### src/rtl/collector_pkg.sv
// rtl/collector_pkg.sv - shared types and helpers for the output event collector
//
// Contents:
//   id_w()         width of a stream index for a given stream count (min 1)
//   drain_state_t  drain FSM states
//   snapshot_t     snapshot record layout for the default configuration
//                  (7 streams x 64 bits), timestamp field only with
//                  COLLECTOR_TIMESTAMP_EN
package collector_pkg;

    localparam int NUM_STREAMS_DEF = 7;
    localparam int DATA_W_DEF      = 64;

    function automatic int id_w(input int n);
        return (n > 1) ? $clog2(n) : 1;
    endfunction

    typedef enum logic {
        IDLE = 1'b0,
        SCAN = 1'b1
    } drain_state_t;

    typedef struct packed {
`ifdef COLLECTOR_TIMESTAMP_EN
        logic [31:0]                              stamp;
`endif
        logic [NUM_STREAMS_DEF-1:0]               mask;
        logic [NUM_STREAMS_DEF*DATA_W_DEF-1:0]    values;
    } snapshot_t;

endpackage

### src/rtl/snapshot_fifo.sv
// rtl/snapshot_fifo.sv - synchronous snapshot FIFO with occupancy count
//
// Ports:
//   clk, rst          clock, asynchronous active-low reset
//   push, push_data   write request and payload
//   pop               read request (removes head_data)
//   head_data         oldest entry, valid when !empty
//   count             number of stored entries (0..DEPTH)
//   full, empty       occupancy flags
// A push while full is accepted only when a pop happens in the same cycle.
module snapshot_fifo #(
    parameter int WIDTH = 8,
    parameter int DEPTH = 8,
    localparam int AW   = $clog2(DEPTH),
    localparam int CW   = AW + 1
) (
    input  logic             clk,
    input  logic             rst,
    input  logic             push,
    input  logic [WIDTH-1:0] push_data,
    input  logic             pop,
    output logic [WIDTH-1:0] head_data,
    output logic [CW-1:0]    count,
    output logic             full,
    output logic             empty
);

    logic [WIDTH-1:0] mem [DEPTH];
    logic [AW-1:0]    wr_ptr;
    logic [AW-1:0]    rd_ptr;
    logic             do_push;
    logic             do_pop;

    assign empty     = (count == '0);
    assign full      = (count == CW'(DEPTH));
    assign do_pop    = pop && !empty;
    assign do_push   = push && (!full || do_pop);
    assign head_data = mem[rd_ptr];

    always_ff @(posedge clk) begin
        if (do_push) begin
            mem[wr_ptr] <= push_data;
        end
    end

    // Pointers wrap naturally because DEPTH is a power of two.
    always_ff @(posedge clk or negedge rst) begin
        if (!rst) begin
            wr_ptr <= '0;
            rd_ptr <= '0;
            count  <= '0;
        end else begin
            if (do_push) wr_ptr <= wr_ptr + AW'(1);
            if (do_pop)  rd_ptr <= rd_ptr + AW'(1);
            case ({do_push, do_pop})
                2'b10:   count <= count + CW'(1);
                2'b01:   count <= count - CW'(1);
                default: count <= count;
            endcase
        end
    end

endmodule

### src/rtl/output_event_collector.sv
// rtl/output_event_collector.sv - captures monitor output activation sets and drains them serially
//
// Ports:
//   clk, rst          clock, asynchronous active-low reset
//   en                capture enable (drain side runs regardless)
//   out_value         NUM_STREAMS x DATA_W flattened stream values
//   out_aktv          per-stream activation flags
//   rd_valid/rd_ready serial element handshake
//   rd_id, rd_value   stream index and raw value of the current element
//   rd_last           current element is the last active stream of its snapshot
//   collector_ready   at least two FIFO slots free
//   overflow          sticky, a snapshot was dropped
//   drop_count        saturating count of dropped snapshots
//   rd_time           capture cycle of the current snapshot (COLLECTOR_TIMESTAMP_EN only)
// Optional feature macro: COLLECTOR_TIMESTAMP_EN
module output_event_collector
    import collector_pkg::*;
#(
    parameter int NUM_STREAMS = 7,
    parameter int DATA_W      = 64,
    parameter int DEPTH       = 8,
    parameter int CNT_W       = 16,
    localparam int ID_W       = id_w(NUM_STREAMS)
) (
    input  logic                          clk,
    input  logic                          rst,
    input  logic                          en,
    input  logic [NUM_STREAMS*DATA_W-1:0] out_value,
    input  logic [NUM_STREAMS-1:0]        out_aktv,
    output logic                          rd_valid,
    input  logic                          rd_ready,
    output logic [ID_W-1:0]               rd_id,
    output logic [DATA_W-1:0]             rd_value,
    output logic                          rd_last,
    output logic                          collector_ready,
    output logic                          overflow,
    output logic [CNT_W-1:0]              drop_count
`ifdef COLLECTOR_TIMESTAMP_EN
    ,
    output logic [31:0]                   rd_time
`endif
);

    localparam int CW = $clog2(DEPTH) + 1;

    typedef struct packed {
`ifdef COLLECTOR_TIMESTAMP_EN
        logic [31:0]                   stamp;
`endif
        logic [NUM_STREAMS-1:0]        mask;
        logic [NUM_STREAMS*DATA_W-1:0] values;
    } snap_t;

    snap_t                  push_snap;
    snap_t                  head_snap;
    logic [CW-1:0]          fifo_count;
    logic                   fifo_full;
    logic                   fifo_empty;
    logic                   capture;
    logic                   pop;
    logic                   drop;
    logic                   scanning;
    logic                   one_left;
    drain_state_t           state;
    logic [NUM_STREAMS-1:0] done_mask;
    logic [NUM_STREAMS-1:0] work_mask;
    logic [NUM_STREAMS-1:0] sel_bit;
    logic [ID_W-1:0]        sel_id;

`ifdef COLLECTOR_TIMESTAMP_EN
    logic [31:0] stamp;

    always_ff @(posedge clk or negedge rst) begin
        if (!rst) stamp <= '0;
        else      stamp <= stamp + 32'd1;
    end
`endif

    always_comb begin
        push_snap        = '0;
        push_snap.mask   = out_aktv;
        push_snap.values = out_value;
`ifdef COLLECTOR_TIMESTAMP_EN
        push_snap.stamp  = stamp;
`endif
    end

    assign capture = en && (|out_aktv);

    snapshot_fifo #(
        .WIDTH ($bits(snap_t)),
        .DEPTH (DEPTH)
    ) u_fifo (
        .clk       (clk),
        .rst       (rst),
        .push      (capture),
        .push_data (push_snap),
        .pop       (pop),
        .head_data (head_snap),
        .count     (fifo_count),
        .full      (fifo_full),
        .empty     (fifo_empty)
    );

    // The working mask is the head snapshot's mask minus the streams already
    // handed out; clearing done_mask is what "loads" the next snapshot, so a
    // pop followed by a new head needs no extra copy of the mask.
    assign work_mask = head_snap.mask & ~done_mask;
    assign sel_bit   = work_mask & (~work_mask + NUM_STREAMS'(1));
    assign one_left  = (work_mask != '0) &&
                       ((work_mask & (work_mask - NUM_STREAMS'(1))) == '0);

    always_comb begin
        sel_id = '0;
        for (int i = NUM_STREAMS - 1; i >= 0; i--) begin
            if (work_mask[i]) sel_id = ID_W'(i);
        end
    end

    assign scanning        = (state == SCAN);
    assign rd_valid        = scanning;
    assign rd_id           = scanning ? sel_id : '0;
    assign rd_value        = scanning ? head_snap.values[int'(sel_id)*DATA_W +: DATA_W] : '0;
    assign rd_last         = scanning && one_left;
`ifdef COLLECTOR_TIMESTAMP_EN
    assign rd_time         = scanning ? head_snap.stamp : '0;
`endif
    assign pop             = scanning && rd_ready && one_left;
    assign drop            = capture && fifo_full && !pop;
    assign collector_ready = (fifo_count <= CW'(DEPTH - 2));

    always_ff @(posedge clk or negedge rst) begin
        if (!rst) begin
            state     <= IDLE;
            done_mask <= '0;
        end else begin
            case (state)
                IDLE: begin
                    done_mask <= '0;
                    if (!fifo_empty) state <= SCAN;
                end
                SCAN: begin
                    if (rd_ready) begin
                        if (one_left) begin
                            done_mask <= '0;
                            // Another snapshot behind the head: keep scanning
                            // so it follows without an idle cycle.
                            if (fifo_count < CW'(2)) state <= IDLE;
                        end else begin
                            done_mask <= done_mask | sel_bit;
                        end
                    end
                end
                default: state <= IDLE;
            endcase
        end
    end

    always_ff @(posedge clk or negedge rst) begin
        if (!rst) begin
            overflow   <= 1'b0;
            drop_count <= '0;
        end else if (drop) begin
            overflow <= 1'b1;
            if (drop_count != '1) drop_count <= drop_count + CNT_W'(1);
        end
    end

endmodule

### config.mk
export PLATFORM = ihp-sg13g2
export DESIGN_NAME = output_event_collector
export DESIGN_NICKNAME = d
export VERILOG_FILES = /design/src/rtl/collector_pkg.sv /design/src/rtl/snapshot_fifo.sv /design/src/rtl/output_event_collector.sv
export SDC_FILE = /design/constraint.sdc
export NUM_CORES = 2
export LEC_CHECK = 0
export BUFFER_PORTS_ARGS = -buffer_cell sg13g2_buf_4
export CORE_MARGIN = 20
export CORE_UTILIZATION = 40
export DETAILED_ROUTE_END_ITERATION = 12
export PLACE_DENSITY_LB_ADDON = 0.05
export SLEW_MARGIN = 30
export SYNTH_ARGS = -nofsm -noshare
export SYNTH_HDL_FRONTEND = slang
export SYNTH_SLANG_ARGS = --single-unit
### constraint.sdc
create_clock -name clk -period 3.75 [get_ports clk]
set_clock_uncertainty 0.15 [all_clocks]
set_input_delay 0.1875 -clock clk [delete_from_list [all_inputs] [get_ports clk]]
set_output_delay 0.1875 -clock clk [all_outputs]
set_load 0.1 [all_outputs]
==> out/summary.txt <==
LOGIC SYNTHESIS
-------------------------------------------------------------------------------------
Number of synthesized register bits                                              3675
Syn. warnings                                                                       1
Distinct cell type count after synthesis                                           37
Gate Count Post-Synth                                                           10500
Synthesized area per cell                                                   29.6 um^2
Part of the Yosys area used for sequential elements                             57.8%
Summed instance area of the synthesized netlist                            0.311 mm^2

DETAILED ROUTING
-------------------------------------------------------------------------------------
Metal2 WL                                                                   406000 um
Routed Metal4 length                                                         14300 um
Vias after detailed routing                                                    101000
Average wire per cell in the routed design                                    47.7 um
Violation count after the first detailed-routing iteration                       4474
First-pass detailed-route iteration total                                           5
Total Routed Length                                                         794000 um
Number of antenna-violating nets in the routed design                               0
Mean number of vias per cell                                                     6.07
Number of remaining DRC errors                                                      0
Metal3 layer wire length in the routed design                               368000 um

WORST HOLD PATH
-------------------------------------------------------------------------------------
Kind of path behind the tightest hold check                                   reg2reg
Hold Startpoint                                                          drop_count[1]
Worst hold endpoint                                                      drop_count[1]
Worst hold path depth                                                               1

CTS
-------------------------------------------------------------------------------------
Maximum count of clock buffers along a single path                                  5
Root buffer cell                                                               buf_16
Depth of the CTS H-tree                                                             7
Clock Pin Slew Worst Setup and Hold Paths                                     0.03 ns
Sink Count                                                                       3675
CTS tree                                                                         done
Num CTS Buffers                                                                   657
Clock insertion delay at the later pin of the skew report                     0.57 ns

GRT
-------------------------------------------------------------------------------------
Wire length of the first global-routing pass                               1090000 um
Fraction of Metal4 tracks used by global routing                               0.388%
Via count of the first global-routing pass                                     114000
Largest net degree at the start of global routing                                  17
Total routing usage reported by global routing                                  11.7%
Routing usage on Metal2                                                         26.7%
Routing layer with the top usage in global route                               Metal2
Total gr overflow                                                                   0
Number of antenna violations at the first check in global routing                 155
Metal3 track demand over resource in global routing                             20.0%

PLACEMENT
-------------------------------------------------------------------------------------
Count of port buffers added during placement                                      545
Last weighted congestion value of the routability-driven placer                 0.530
Setup WS pre-CTS                                                            -0.245 ns
Placed insts                                                                    14900
Half-perimeter wire length of the detailed placement result                 621000 um
Dpl cell area                                                              0.343 mm^2

FLOORPLANNING
-------------------------------------------------------------------------------------
Initial Util                                                                    40.3%
Rows                                                                              232
Placeable Area                                                             0.773 mm^2
Boundary pin count                                                                546
Die height                                                                     922 um
Total number of tap cells                                                           0
Floorplan die width                                                            922 um
Die area                                                                   0.850 mm^2

CRITICAL PATH
-------------------------------------------------------------------------------------
Category of the critical setup timing path                                    reg2out
CP Data Required Time                                                         3.41 ns
Signal arrival time at the worst endpoint                                     3.50 ns
Cells on worst reg2reg path                                                        18
Flop2flop setup slack                                                         0.30 ns
CP max FO                                                                           7
Worst setup SP type                                                          register
Reg-to-reg critical path startpoint                                      u_fifo.rd_ptr[0]
Category of the worst setup path capture point                           primary output
Reg2reg end                                                              u_fifo.mem[5][138]

STA
-------------------------------------------------------------------------------------
Finish-stage setup viols                                                           13
Share of the clock period used by the worst path after layout                    102%
Clock period minus worst slack                                                3.84 ns
Worst Setup Slack, final                                                   -0.0892 ns
Number of max-fanout violations in the final report                                 6
Final Hold Violating Endpoints                                                      0
Worst slew margin relative to its limit                                         67.3%
Final Max Tran Viols                                                                0
Timing-limited maximum frequency                                              260 MHz
Worst-Margin Slew                                                            0.821 ns
Unrepaired setup endpoints after global routing                                   yes

RUN STATUS
-------------------------------------------------------------------------------------
Result of the run                                                        finished, violations left
Violated checks                                                          max-fanout violations, negative setup slack

FINISH
-------------------------------------------------------------------------------------
Most frequent standard cell in the layout excluding fill and tap cells         mux2_1
Post-layout nets                                                                17000
Fin area                                                                   0.396 mm^2
Ratio of cells with drive above 1 in the final layout                           13.6%
Area added between synthesis and finish                                         27.1%
Number of standard cells in the layout, taps in and fillers out                 16700
Commonest non-fill, non-tap cells in the layout                          mux2_1, dfrbpq_1, tiehi
Fillers                                                                         39600

JOB
-------------------------------------------------------------------------------------
Max-cap violations                                                                  0

what timing repair did:
action                     in CTS  in global routing
gates resized for setup       654                153
hold buffers                  913                  8
gates cloned                    0                  0
hold endpoints to repair     3690                 41
setup buffers                 121                 38
pin swaps                     101                 54
setup endpoints to repair      64               3640
cells in the mapped netlist:
cell type	number	share of area (%)
a21o_1	16	0.065
a21oi_1	57	0.17
a21oi_2	1	0.0047
a221oi_1	33	0.15
a22oi_1	122	0.43
and2_1	22	0.064
and4_1	3	0.014
buf_1	758	1.8
buf_16	28	0.41
buf_2	39	0.11
buf_4	101	0.47
buf_8	324	2.5
dfrbpq_1	3675	58
inv_1	27	0.047
mux2_1	3931	23
mux2_2	1	0.0064
mux4_1	976	12
nand2_1	74	0.17
nand2_2	3	0.010
nand2b_1	55	0.16
nand3_1	66	0.19
nand3b_1	5	0.020
nand4_1	9	0.031
nor2_1	62	0.14
nor2_2	1	0.0035
nor2b_1	6	0.017
nor3_1	16	0.047
nor3_2	2	0.010
nor4_1	6	0.021
nor4_2	3	0.021
o21ai_1	53	0.15
or2_1	5	0.015
or3_1	2	0.0082
or4_1	1	0.0047
tiehi	1	0.0023
xnor2_1	15	0.070
xor2_1	7	0.033
registers in the layout, indices dropped and copies added (netlist names):
name           count
u_fifo.rd_ptr      3
u_fifo.count       4
done_mask          7
overflow           1
u_fifo.mem      3640
rd_valid           1
u_fifo.wr_ptr      3
drop_count        16
critical path, cell delays in order, from the launching register on:
cell	delay (ns)
dfrbpq_2	0.23
buf_16	0.10
mux4_1	0.22
a22oi_1	0.19
buf_2	0.15
buf_2	0.09
nand4_1	0.19
a21oi_2	0.11
buf_1	0.10
nor2_2	0.06
buf_8	0.12
buf_16	0.09
buf_8	0.09
a22oi_1	0.29
nor2_2	0.12
nor2_2	0.24
buf_2	0.16
o21ai_1	0.18
buf_8	0.17
stage by stage:
stage	hold slack [ns]	utilization (%)	setup TNS (ns)
final	0.142	51.2	-0.474
after CTS	0.0000919	51.0	-31.60
after floorplan	0.122	-	0
after global routing	0.00389	51.2	-18.76
after detailed placement	0.135	44.3	-1.80
after global placement	0.119	44.3	-2.12
cell families (layout without fill, tap and decap cells):
group	count (synthesis)	count (layout)	share of synthesized area, %
AOI/OAI and AO/OA	282	282	0.970
and+or+nand+nor	341	341	0.958
other	1	3666	0.00233
DFF	3675	3675	57.8
muxes	4908	4908	34.9
xor gates and xnor gates	22	22	0.103
buffers and inverters	1277	3762	5.26
layer usage:
metal,up-vias,part of all wire (%)
Metal2,47900,51
Metal1,51500,-
Metal5,-,0.82
Metal4,264,1.8
Metal3,1360,46
how the worst max path moves through the flow:
| stage | end | start | slack [ns] |
|---|---|---|---|
| finish | rd_value[40] | u_fifo.rd_ptr[0] | -0.09 |
| global route | rd_value[56] | u_fifo.rd_ptr[0] | -0.49 |
| CTS | rd_value[13] | u_fifo.rd_ptr[0] | -0.32 |
| detailed placement | rd_value[13] | u_fifo.rd_ptr[0] | -0.25 |
| global placement | rd_value[56] | u_fifo.rd_ptr[1] | -0.29 |
| floorplan | rd_value[59] | u_fifo.rd_ptr[0] | 0.66 |
final cells by class:
| type | count | area, um^2 | area share (%) |
|---|---|---|---|
| clock buffer | 710 | 32200 | 8.14 |
| inverter | 27 | 154 | 0.0390 |
| timing repair buffer | 3025 | 41500 | 10.5 |
| tie | 3640 | 26400 | 6.68 |
| sequential | 3675 | 180000 | 45.5 |
| multi-input combinational | 5553 | 115000 | 29.1 |
| antenna | 26 | 142 | 0.0358 |
Power is not shown: default switching activity piles up to over one toggle a cycle in this logic, so the estimate is an artifact.
